===== src/rtl/sum_latch_ctrl.sv =====
// Operand-capture and UART-handoff sequencer: loads A then B from a shared
// nibble bus, strobes the matching latch, registers A+B and hands it to the TX.
module sum_latch_ctrl #(
    parameter int DATA_W  = 4,
    parameter int TIMEOUT = 255
) (
    input  logic              clk,
    input  logic              reset,
    input  logic              start,
    input  logic              data_valid,
    input  logic [DATA_W-1:0] data_in,
    input  logic              tx_busy,
    output logic [DATA_W-1:0] latch_data,
    output logic              save_a,
    output logic              save_b,
    output logic [DATA_W:0]   sum_out,
    output logic              tx_start,
    output logic [7:0]        tx_data,
    output logic              busy,
    output logic              done,
    output logic              err,
    output logic [2:0]        dbg_state
);

    typedef enum logic [2:0] {
        IDLE    = 3'd0,
        LOAD_A  = 3'd1,
        LOAD_B  = 3'd2,
        SUM     = 3'd3,
        TX_REQ  = 3'd4,
        TX_WAIT = 3'd5
    } state_t;

    localparam logic [15:0] TIMER_LAST = 16'(TIMEOUT - 1);

    state_t              state_q, state_d;
    logic [15:0]         timer_q, timer_d;
    logic [DATA_W-1:0]   op_a_q, op_a_d;
    logic [DATA_W-1:0]   op_b_q, op_b_d;
    logic [DATA_W-1:0]   latch_data_q, latch_data_d;
    logic                save_a_q, save_a_d;
    logic                save_b_q, save_b_d;
    logic [DATA_W:0]     sum_q, sum_d;
    logic                tx_start_q, tx_start_d;
    logic [7:0]          tx_data_q, tx_data_d;
    logic                busy_q, busy_d;
    logic                done_q, done_d;
    logic                err_q, err_d;

    always_ff @(posedge clk or posedge reset) begin
        if (reset) begin
            state_q      <= IDLE;
            timer_q      <= '0;
            op_a_q       <= '0;
            op_b_q       <= '0;
            latch_data_q <= '0;
            save_a_q     <= 1'b0;
            save_b_q     <= 1'b0;
            sum_q        <= '0;
            tx_start_q   <= 1'b0;
            tx_data_q    <= '0;
            busy_q       <= 1'b0;
            done_q       <= 1'b0;
            err_q        <= 1'b0;
        end else begin
            state_q      <= state_d;
            timer_q      <= timer_d;
            op_a_q       <= op_a_d;
            op_b_q       <= op_b_d;
            latch_data_q <= latch_data_d;
            save_a_q     <= save_a_d;
            save_b_q     <= save_b_d;
            sum_q        <= sum_d;
            tx_start_q   <= tx_start_d;
            tx_data_q    <= tx_data_d;
            busy_q       <= busy_d;
            done_q       <= done_d;
            err_q        <= err_d;
        end
    end

    // TX handshake: tx_start is a request held while in TX_REQ; the first
    // sampled tx_busy=1 is the acknowledge, and tx_busy=0 afterwards means
    // the frame has gone out.
    always_comb begin
        state_d      = state_q;
        timer_d      = timer_q;
        op_a_d       = op_a_q;
        op_b_d       = op_b_q;
        latch_data_d = latch_data_q;
        save_a_d     = 1'b0;
        save_b_d     = 1'b0;
        sum_d        = sum_q;
        tx_start_d   = 1'b0;
        tx_data_d    = tx_data_q;
        done_d       = 1'b0;
        err_d        = err_q;

        case (state_q)
            IDLE: begin
                if (start) begin
                    state_d = LOAD_A;
                    err_d   = 1'b0;
                    timer_d = '0;
                end
            end
            LOAD_A: begin
                if (data_valid) begin
                    op_a_d       = data_in;
                    latch_data_d = data_in;
                    save_a_d     = 1'b1;
                    timer_d      = '0;
                    state_d      = LOAD_B;
                end else if (timer_q == TIMER_LAST) begin
                    err_d   = 1'b1;
                    state_d = IDLE;
                end else begin
                    timer_d = timer_q + 16'd1;
                end
            end
            LOAD_B: begin
                if (data_valid) begin
                    op_b_d       = data_in;
                    latch_data_d = data_in;
                    save_b_d     = 1'b1;
                    timer_d      = '0;
                    state_d      = SUM;
                end else if (timer_q == TIMER_LAST) begin
                    err_d   = 1'b1;
                    state_d = IDLE;
                end else begin
                    timer_d = timer_q + 16'd1;
                end
            end
            SUM: begin
                sum_d      = {1'b0, op_a_q} + {1'b0, op_b_q};
                tx_data_d  = 8'(sum_d);
                timer_d    = '0;
                tx_start_d = 1'b1;
                state_d    = TX_REQ;
            end
            TX_REQ: begin
                if (tx_busy) begin
                    state_d = TX_WAIT;
                end else if (timer_q == TIMER_LAST) begin
                    err_d   = 1'b1;
                    state_d = IDLE;
                end else begin
                    timer_d    = timer_q + 16'd1;
                    tx_start_d = 1'b1;
                end
            end
            TX_WAIT: begin
                if (!tx_busy) begin
                    done_d  = 1'b1;
                    state_d = IDLE;
                end
            end
            default: state_d = IDLE;
        endcase

        busy_d = (state_d != IDLE);
    end

    assign latch_data = latch_data_q;
    assign save_a     = save_a_q;
    assign save_b     = save_b_q;
    assign sum_out    = sum_q;
    assign tx_start   = tx_start_q;
    assign tx_data    = tx_data_q;
    assign busy       = busy_q;
    assign done       = done_q;
    assign err        = err_q;
    assign dbg_state  = state_q;

endmodule

===== config.mk =====
export PLATFORM = ihp-sg13g2
export DESIGN_NAME = sum_latch_ctrl
export DESIGN_NICKNAME = d
export VERILOG_FILES = /design/src/rtl/sum_latch_ctrl.sv
export SDC_FILE = /design/constraint.sdc
export NUM_CORES = 1
export LEC_CHECK = 0
export ABC_AREA = 1
export BUFFER_PORTS_ARGS = -buffer_cell sg13g2_buf_2
export CAP_MARGIN = 20
export CORE_ASPECT_RATIO = 0.8
export CORE_MARGIN = 20
export CORE_UTILIZATION = 56
export DETAILED_ROUTE_END_ITERATION = 10
export GPL_ROUTABILITY_DRIVEN = 0
export PLACE_DENSITY = 0.81
export SLEW_MARGIN = 40
export SYNTH_ARGS = -nofsm -noshare
export SYNTH_HDL_FRONTEND = slang
export SYNTH_SLANG_ARGS = --single-unit

===== constraint.sdc =====
create_clock -name clk -period 1.3 [get_ports clk]
set_input_delay 0.065 -clock clk [delete_from_list [all_inputs] [get_ports clk]]
set_output_delay 0.065 -clock clk [all_outputs]
set_load 0.03 [all_outputs]

==> flow_summary_export.csv, run 1 <==
group,metric,value,unit
global_routing,grt_max_degree,9,
timing,hold_slack,11.6,ps
timing,rsz0062_at_grt,"false",
critical_path,rr_startpoint,"timer_q[7]$_DFFE_PP0P_",
yosys,synthMuxAreaShare,0,
drt,wirelength,6120,microns
yosys,synthesis.area,0.00368,sq mm
timing,min_period,1210,ps
finish,diodes,0,
yosys,netlist_instances,240,
critical_path,crit_required,1420,ps
yosys,synthXorXnorAreaFrac,0.0197,
cts,clock_latency,230,ps
drt,ant_nets,0,
cts,cts_sinks,42,
critical_path,worstPathArrival,1330,ps
die,core-area,0.00614,sq mm
critical_path,reg2reg_depth,9,
yosys,ys_ff_latch,42,
power_and_ir_drop,fin_total_pwr,4.32,mW
timing,drv_fanout,0,
yosys,synth_cell_types,26,
worst_hold_path,holdPathStages,2,
yosys,syn_area_per_cell,15.3,sq um
timing,fin_tns_setup,0,ps
yosys,seq_area_frac_synth,0.559,
critical_path,critical_path.max_fanout,4,
yosys,yosys-top-cells-area,"dfrbpq_1 (56%), nand2_1 (7.9%), inv_1 (5.5%)",
finish,drive_gt1_frac,0.173,
drt,num_vias,1671,
drt,via_per_inst,5.66,
timing,max_freq,829,MHz
yosys,synth_comb_area_leader,"simple AND/OR/NAND/NOR gates",
timing,setup_ws,94.1,ps
yosys,synth_top_area_share,0.559,
place,place_hpwl,4810,microns
global_routing,first_global_vias,1751,
die,die_w,131,microns
power_and_ir_drop,peakVddDrop,0.00917,V
place,pre_cts_ws,114,ps
power_and_ir_drop,cellPowerDensity,1030,mW/mm^2
global_routing,grt_pass1_wl,9760,microns
yosys,synth_compound_area_frac,0.0952,
cts,cts_tree,"built",
die,die_y,112,microns
global_routing,grt-ovfl-total,0,
place,port_buffers,31,
timing,min_period_over_period,0.928,
cts,cts_root_buf,"buf_4",
cts,htree_levels,3,
timing,slew_headroom,0.908,
worst_hold_path,hp-start,"tx_busy",
finish,final_cells,295,
drt,wl_per_cell,20.7,microns
die,tap_cells,0,
cts,clock_path_buffers,2,
worst_hold_path,min_path_type,"in2reg",
critical_path,crit_type,"reg2reg",
critical_path,crit_path_start_kind,"flip-flop",
global_routing,grtUsageTotal,0.0601,
run,drv_cap,0,
worst_hold_path,hold_end,"done$_DFF_PP0_",
timing,hold_violations,0,
die,rows,18,
die,top_level_ports,35,
timing,setup_viol_count_final,0,
cts,holdBufCountCts,0,
cts,cts.clk_slew.worst_paths,50,ps
die,dieArea,0.0147,sq mm
global_routing,grt_antenna_before_repair,0,
finish,syn_to_final_growth,14.0,%
drt,first_pass_iters,4,
outcome,outcome,"complete, no violations",
critical_path,reg2reg_slack,90,ps
place,dp_cells,277,
cts,numCtsBuffers,9,
timing,worstMarginPinSlew,232,ps
timing,slew_viol_final,0,
critical_path,r2r-end,"timer_q[15]$_DFFE_PP0P_",
critical_path,crit_path_end_kind,"flip-flop",
finish,fill_cells,309,
timing,skew,8.59,ps
die,initial_core_util,0.599,
yosys,yosys.area.top_type,"dfrbpq_1",
yosys,ys.warnings.count,1,
power_and_ir_drop,p_leak,142,nW
yosys,yosys.area_share.simple,0.247,
drt,drt_iter0_drc,88,
finish,mostFrequentLayoutCell,"inv_1",
finish,nets,300,
finish,layout_common_cells,"inv_1 (43), dfrbpq_1 (42), nand2_1 (40)",
drt,drc,0,
## through the flow
stage	utilization	instance area, sq um
2_1_floorplan	-	3690
3_3_place_gp	0.652	4000
3_5_place_dp	0.652	4000
4_1_cts	0.679	4170
5_1_grt	0.683	4190
6_report	0.683	4190
## report_power, final
| group | total (mW) | switching [mW] | internal (mW) |
|---|---|---|---|
| clock network | 0.555 | 0.287 | 0.268 |
| registers | 2.45 | 0.179 | 2.27 |
| logic | 1.31 | 0.839 | 0.474 |
| total | 4.32 | 1.31 | 3.02 |
## worst max path at each step
| stage | end | depth (start not counted) | start | slack, ps |
|---|---|---|---|---|
| final | timer_q[15]$_DFFE_PP0P_ | 9 | timer_q[7]$_DFFE_PP0P_ | 90 |
| after global routing | timer_q[5]$_DFFE_PP0P_ | 10 | dbg_state[0]$_DFF_PP0_ | 1 |
| after CTS | timer_q[10]$_DFFE_PP0P_ | 8 | dbg_state[2]$_DFF_PP0_ | 100 |
| after detailed placement | timer_q[10]$_DFFE_PP0P_ | 8 | dbg_state[2]$_DFF_PP0_ | 110 |
| after global placement | timer_q[10]$_DFFE_PP0P_ | 8 | dbg_state[2]$_DFF_PP0_ | 140 |
| after floorplan | busy$_DFF_PP0_ | 8 | dbg_state[2]$_DFF_PP0_ | 190 |
## area by class of cell
cell class | count | area (sq um) | share of cell area
tie cells | 3 | 21.8 | 0.00519
clock inverters | 6 | 32.7 | 0.00779
multi-input cells | 149 | 1330 | 0.317
flip-flops and latches | 42 | 2060 | 0.491
repair buffers | 48 | 410 | 0.0978
inverters | 38 | 209 | 0.0498
clock buffers | 9 | 131 | 0.0312
## Yosys cell counts
| cell type | n |
|---|---|
| a21oi_1 | 15 |
| nand2_2 | 3 |
| inv_2 | 1 |
| nor2_2 | 2 |
| a221oi_1 | 2 |
| nor4_1 | 3 |
| buf_1 | 9 |
| o21ai_1 | 16 |
| a21oi_2 | 2 |
| and2_1 | 1 |
| nor2_1 | 20 |
| buf_2 | 1 |
| nand4_1 | 6 |
| xnor2_1 | 2 |
| inv_1 | 37 |
| xor2_1 | 3 |
| tielo | 1 |
| dfrbpq_1 | 42 |
| nand2b_1 | 4 |
| and3_1 | 1 |
| nand3b_1 | 2 |
| a22oi_1 | 1 |
| nand2_1 | 40 |
| nor3_1 | 7 |
| nand3_1 | 11 |
| nor2b_1 | 8 |
## cells by family after synthesis
kind of cell,Yosys count
buffers and inverters,48
AO/OA/AOI/OAI,36
other,1
XOR/XNOR,5
flip-flops,42
AND/OR/NAND/NOR,108
## sequential cells by signal (all words and copies together), names as in the netlist
register,flops
save_a,1
op_b_q,4
busy,1
timer_q,16
dbg_state,3
save_b,1
op_a_q,4
sum_out,5
err,1
done,1
latch_data,4
tx_start,1
## layer usage
| layer | wire, microns | vias to the layer above | global-route usage | share of wire |
|---|---|---|---|---|
| Metal1 | - | 900 | - | - |
| Metal2 | 2820 | 755 | 0.134 | 0.46 |
| Metal4 | 70 | 0 | 0 | 0.011 |
| Metal3 | 3230 | 16 | 0.109 | 0.53 |
| Metal5 | 0 | - | 0 | 0 |
## worst max-delay path, stage by stage (launching register included)
cell and delay [ps]:
dfrbpq_1 220, nand2_1 110, inv_1 100, nand2_1 70
nor2_1 160, nand3_1 120, nor2b_1 140, nand3_1 90
nand2_1 60, nor2b_1 30
## repair_timing
item	4_1_cts	5_1_grt
setup buffers	0	3
gates resized for setup	0	1
endpoints found under the setup margin	0	2
Note: power is estimated with default switching activity, not from simulation.
==> run 2, diff against run 1 <==
Settings changed: CORE_UTILIZATION 56 to 50, PLACE_DENSITY 0.81 to 0.77.
Clock period 1.3 ns to 1 ns, I/O delays scaled along.
==> run 2 against run 1 <==
Against the previous run: the flow now finishes with violations (setup timing); global-route usage rose by 0.31 points; final cell count rose by 22%; non-clock buffer count rose by 65; power rose by 41%; clock-buffer cell count rose by 1; clock power rose by 36%; wire length rose by 15%; register-to-register slack got worse by 270 ps; worst hold slack improved by 9.0 ps; cell area rose by 17%; critical path type unchanged; largest power group unchanged.
==> flow_summary_export.csv, run 2 (same netlist as run 1, synthesis figures left out) <==
group,metric,value,unit
die,die_y,117,microns
timing,min_period,1180,ps
finish,syn_to_final_growth,32.9,%
run,drv_cap,0,
timing,hold_violations,0,
drt,dr_wl_metal4,192,microns
global_routing,grt-ovfl-total,0,
cts,cts_root_buf,"buf_4",
die,top_level_ports,35,
drt,wirelength,7050,microns
critical_path,crit_path_cell_trace,"nor2_2, nand3_1, a21oi_2, buf_2, nand4_1, nand2_1, nand2_1, nor2b_1",
global_routing,grt_max_degree,9,
outcome,outcome,"complete, but fails checks",
timing,slew_headroom,0.910,
finish,diodes,0,
timing,min_period_over_period,1.18,
place,port_buffers,31,
cts,htree_levels,3,
die,die_w,136,microns
cts,cts_tree,"built",
finish,mostFrequentLayoutCell,"buf_1",
place,place_hpwl,5140,microns
global_routing,grt_antenna_before_repair,0,
cts,clock_path_buffers,2,
finish,largest_reg_flops,16,
timing,max_freq,850,MHz
cts,cts_sinks,42,
drt,metal3_length,3220,microns
timing,rsz0062_at_grt,"true",
drt,via_per_inst,5.15,
global_routing,grtUsageTotal,0.0632,
drt,wl_per_cell,19.5,microns
critical_path,crit_type,"reg2reg",
drt,wl_metal2,3650,microns
die,core-area,0.00686,sq mm
cts,clock_latency,240,ps
critical_path,critical_path.max_fanout,6,
timing,drv_fanout,0,
worst_hold_path,min_path_type,"in2reg",
timing,slew_viol_final,0,
drt,drt_iter0_drc,61,
drt,drc,0,
global_routing,grt_pass1_wl,11100,microns
critical_path,crit_slowest_cell,"dfrbpq_2",
critical_path,worstPathArrival,1290,ps
critical_path,crit_path_end_kind,"flip-flop",
die,rows,19,
critical_path,crit_path_start_kind,"flip-flop",
finish,layout_common_cells,"buf_1 (65), buf_2 (45), dfrbpq_1 (38)",
cts,cts.clk_slew.worst_paths,40,ps
die,initial_core_util,0.536,
power_and_ir_drop,peakVddDrop,0.0220,V
place,pre_cts_ws,-119,ps
drt,ant_nets,0,
finish,final_core_util,0.713,
timing,worstMarginPinSlew,225,ps
timing,skew,9.28,ps
global_routing,first_global_vias,1912,
cts,numCtsBuffers,9,
critical_path,crit_top_cell,"nand2_1",
outcome,violations,"setup timing",
die,dieArea,0.0159,sq mm
finish,largest-register,"timer_q",
finish,drive_gt1_frac,0.280,
power_and_ir_drop,cellPowerDensity,1250,mW/mm^2
power_and_ir_drop,p_leak,157,nW
die,tap_cells,0,
timing,setup_viol_count_final,22,
critical_path,crit_required,1110,ps
timing,setup_ws,-177,ps
finish,nets,365,
drt,num_vias,1860,
critical_path,cpPeakStageDelay,200,ps
drt,first_pass_iters,4,
[run 2: cell count changes in the layout (fill, tap and decap cells not counted), moves of 5 or more]
cell / change
nor2_1: -8
buf_1: +51
buf_2: +11
inv_1: -6
nor2_2: +8
nand2_1: -10
inv_2: +5
nand2_2: +10
[run 2: layout make-up]
cell class              instances  area [sq um]
multi-input cells             149          1460
clock buffers                  10           138
repair buffers                113           953
tie cells                       3          21.8
inverters                      38           223
clock inverters                 6          32.7
flip-flops and latches         42          2060
fillers                       305          1970
[run 2: report_power, final]
part | total, mW | switching (mW) | internal [mW]
registers | 3.17 | 0.202 | 2.97
clock network | 0.754 | 0.395 | 0.360
logic | 2.19 | 1.29 | 0.895
[run 2: per-stage QoR]
stage | cell area (sq um) | TNS (ps) | instances | hold slack [ps] | power, mW
CTS | 4700 | -479 | 349 | 10.8 | 5.99
finish | 4890 | -1520 | 361 | 20.6 | 6.11
global route | 4890 | -3880 | 361 | 9.04 | 6.46
floorplan | 3700 | -202 | 242 | 111 | 4.40
global placement | 4310 | -420 | 318 | 197 | 5.07
detailed placement | 4310 | -719 | 318 | 196 | 5.11
[run 2: repair_timing]
item / 4_1_cts / 5_1_grt
setup endpoints to repair: 19 / 36
hold endpoints to repair: 1 / 1
setup buffers: 14 / 14
pin swaps: 9 / 14
resized for setup: 26 / 24
hold buffers: 1 / 1
[run 2: final timing paths]
kind / start / endpoint / slack, ps / cells past startpoint
max in group asynchronous: reset / timer_q[10]$_DFFE_PP0P_ / 540 / 4
worst max-delay path: dbg_state[1]$_DFF_PP0_ / timer_q[11]$_DFFE_PP0P_ / -180 / 8
worst min register to register: latch_data[1]$_DFFE_PP0P_ / latch_data[1]$_DFFE_PP0P_ / 310 / 2
worst max register to register: dbg_state[1]$_DFF_PP0_ / timer_q[11]$_DFFE_PP0P_ / -180 / 8
min in group asynchronous: reset / dbg_state[1]$_DFF_PP0_ / 250 / 3
worst min-delay path: data_in[1] / op_b_q[1]$_DFFE_PP0P_ / 20 / 3
[run 2: critical path, delay by kind of cell, from the launching register on]
| family | cells | cell delay [ps] |
|---|---|---|
| AO/OA/AOI/OAI | 1 | 170 |
| buffers and inverters | 1 | 120 |
| flip-flops | 1 | 200 |
| AND/OR/NAND/NOR | 6 | 570 |
[run 2: layer usage]
metal,share of wire,vias to the layer above,GRT usage
Metal3,0.46,45,0.108
Metal1,-,1034,-
Metal2,0.52,781,0.146
Metal5,0,-,0
Metal4,0.027,0,0.00203
==> run 3, diff against run 2 <==
Settings changed: ABC_AREA 1 to unset, CORE_MARGIN 20 to unset, CORE_UTILIZATION 50 to 52, PLACE_DENSITY 0.77 to 0.87.
==> run 3 against run 2 <==
Against the previous run: the flow still finishes with violations (setup timing); sequential share of layout area fell by 1.3 points; wire length rose by 10%; synthesized cell count rose by 2.5%; maximum frequency rose by 6.7%; power rose by 5.2%; synthesized area rose by 12%; clock skew fell by 3.6 ps; worst hold slack improved by 0.58 ps; setup slack improved by 74 ps; clock power fell by 2%; first-iteration DRC count rose by 26%.
==> flow_summary_export.csv, run 3 <==
group,metric,value,unit
drt,metal3_length,3480,microns
run,drv_cap,0,
drt,ant_nets,0,
global_routing,grt_antenna_before_repair,0,
critical_path,rr_startpoint,"dbg_state[1]$_DFF_PP0_",
finish,drive_gt1_frac,0.240,
die,core-area,0.00748,sq mm
timing,rsz0062_at_grt,"true",
yosys,synth_top_area_share,0.499,
die,top_level_ports,35,
critical_path,crit_path_start_kind,"flip-flop",
worst_hold_path,holdPathStages,2,
critical_path,crit_path_cell_trace,"or3_1, a221oi_1, buf_4, buf_8, nand3_1, a21oi_2",
die,tap_cells,0,
cts,holdBufCountCts,0,
finish,diodes,0,
finish,seq_area,0.00207,sq mm
yosys,synth_common_cells,"dfrbpq_1 (42), nand3_1 (24), inv_1 (23), a21oi_1 (19), mux2_1 (18)",
cts,clock_latency,220,ps
cts,cts_sinks,42,
critical_path,crit_type,"reg2reg",
global_routing,grt_max_degree,9,
cts,numCtsBuffers,9,
place,port_buffers,31,
timing,setup_viol_count_final,28,
die,initial_core_util,0.551,
timing,slew_viol_final,0,
worst_hold_path,hold_end,"err$_DFFE_PP0P_",
drt,wl_per_cell,23.0,microns
timing,skew,5.67,ps
critical_path,crit_slowest_cell,"dfrbpq_2",
power_and_ir_drop,cellPowerDensity,1270,mW/mm^2
drt,drc,0,
die,rows,20,
finish,fill_cells,369,
critical_path,critical_path.max_fanout,8,
timing,max_freq,907,MHz
finish,largest_reg_flops,16,
timing,min_period,1100,ps
finish,multi_input_area,0.00178,sq mm
yosys,seq_area_frac_synth,0.499,
timing,hold_violations,0,
outcome,violations,"setup timing",
cts,cts.clk_slew.worst_paths,40,ps
yosys,ys_ff_latch,42,
timing,worstMarginPinSlew,230,ps
finish,syn_to_final_growth,22.6,%
timing,slew_headroom,0.908,
yosys,netlist_instances,246,
critical_path,reg2reg_depth,6,
die,die_y,115,microns
critical_path,worstPathArrival,1200,ps
worst_hold_path,min_path_type,"in2reg",
critical_path,r2r-end,"timer_q[5]$_DFFE_PP0P_",
die,dieArea,0.0154,sq mm
global_routing,grt_pass1_wl,12500,microns
critical_path,crit_required,1100,ps
finish,mostFrequentLayoutCell,"buf_2",
finish,final_cells,338,
yosys,synthesis.area,0.00412,sq mm
yosys,yosys.area.top_type,"dfrbpq_1",
power_and_ir_drop,peakVddDrop,0.0141,V
cts,cts_root_buf,"buf_4",
timing,setup_ws,-103,ps
timing,fin_tns_setup,-1280,ps
global_routing,grt-ovfl-total,0,
power_and_ir_drop,p_leak,182,nW
drt,via_per_inst,5.97,
finish,layout_common_cells,"buf_2 (42), buf_1 (40), dfrbpq_1 (35)",
cts,htree_levels,3,
drt,dr_wl_metal4,223,microns
die,die_w,135,microns
finish,nets,342,
global_routing,grtUsageTotal,0.0724,
cts,cts_tree,"built",
finish,largest-register,"timer_q",
drt,drt_iter0_drc,77,
cts,clock_path_buffers,2,
drt,first_pass_iters,4,
worst_hold_path,hp-start,"start",
place,place_hpwl,5960,microns
place,dp_cells,314,
drt,wl_metal2,4060,microns
timing,min_period_over_period,1.10,
yosys,synth_cell_types,30,
yosys,ys.flop_type,"dfrbpq_1",
yosys,ys.warnings.count,1,
yosys,yosysMostFrequentCell,"dfrbpq_1",
critical_path,reg2reg_slack,-100,ps
drt,num_vias,2018,
critical_path,cpPeakStageDelay,210,ps
timing,drv_fanout,0,
yosys,yosys-top-cells-area,"dfrbpq_1 (50%), mux2_1 (7.9%), nand3_1 (5.3%)",
global_routing,first_global_vias,2099,
critical_path,crit_path_end_kind,"flip-flop",
outcome,outcome,"complete, but fails checks",
yosys,syn_area_per_cell,16.8,sq um
drt,wirelength,7770,microns
## run 3: cell types whose count changed in the layout (fill, tap and decap cells not counted), moves of 8 or more
cell | previous run | this run
nand2_2 | 13 | 1
a21o_1 | 0 | 10
buf_1 | 65 | 40
nand3_1 | 11 | 24
nand2_1 | 30 | 9
inv_1 | 37 | 29
mux2_1 | 0 | 18
## run 3: power breakdown
part | switching, mW | internal, mW
sequential | 0.240 | 2.97
combinational | 1.34 | 1.14
clock | 0.377 | 0.360
total | 1.96 | 4.47
## run 3: cell type report
type,count,share of cell area
Timing Repair Buffer,93,0.175
Tie cell,3,0.00431
Inverter,23,0.0248
Clock inverter,6,0.00646
Clock buffer,10,0.0273
Multi-Input combinational cell,161,0.353
Sequential cell,42,0.410
## run 3: layer usage
layer	up-vias	share of wire	GRT usage
Metal1	1058	-	-
Metal2	904	0.52	0.172
Metal3	54	0.45	0.124
Metal4	2	0.029	0
Metal5	-	0.0017	0
## run 3: logic make-up (layout without fill, tap and decap cells)
group,Yosys count,in the layout,synth area share
and+or+nand+nor,83,83,0.182
xor gates and xnor gates,9,9,0.0317
AOI/OAI and AO/OA,51,51,0.129
muxes,18,18,0.0793
buffers and inverters,42,132,0.0766
DFF,42,42,0.499
other,1,3,0.00176
## run 3: how the worst max path moves through the flow
stage / start / endpoint / slack (ps) / cells past startpoint
5_1_grt: dbg_state[1]$_DFF_PP0_ / timer_q[5]$_DFFE_PP0P_ / -180 / 6
6_report: dbg_state[1]$_DFF_PP0_ / timer_q[5]$_DFFE_PP0P_ / -100 / 6
4_1_cts: dbg_state[1]$_DFF_PP0_ / timer_q[5]$_DFFE_PP0P_ / -80 / 6
2_1_floorplan: dbg_state[0]$_DFF_PP0_ / timer_q[9]$_DFFE_PP0P_ / -70 / 6
3_3_place_gp: timer_q[8]$_DFFE_PP0P_ / dbg_state[0]$_DFF_PP0_ / -30 / 4
3_5_place_dp: dbg_state[1]$_DFF_PP0_ / timer_q[5]$_DFFE_PP0P_ / -70 / 6
## run 3: what timing repair did
| action | 4_1_cts | 5_1_grt |
|---|---|---|
| pin swaps | 4 | 8 |
| setup buffers | 5 | 3 |
| resized for setup | 7 | 13 |
| endpoints found under the setup margin | 33 | 40 |
## run 3: through the flow
| stage | power [mW] | setup slack [ps] | utilization | hold slack (ps) | area [sq um] |
|---|---|---|---|---|---|
| CTS | 6.37 | -79.9 | 0.667 | 5.20 | 4980 |
| detailed placement | 5.58 | -74.7 | 0.637 | 234 | 4760 |
| finish | 6.43 | -103 | 0.676 | 21.2 | 5050 |
| global route | 6.76 | -175 | 0.676 | 2.64 | 5050 |
| global placement | 5.51 | -25.4 | 0.637 | 229 | 4760 |
| floorplan | 4.86 | -65.9 | - | 106 | 4180 |
## run 3: worst max-delay path: cells and delay by family (launching register included)
kind / cells / cell delay [ps]
AOI/OAI and AO/OA: 2 / 230
DFF: 1 / 210
and+or+nand+nor: 2 / 280
buffers and inverters: 2 / 250
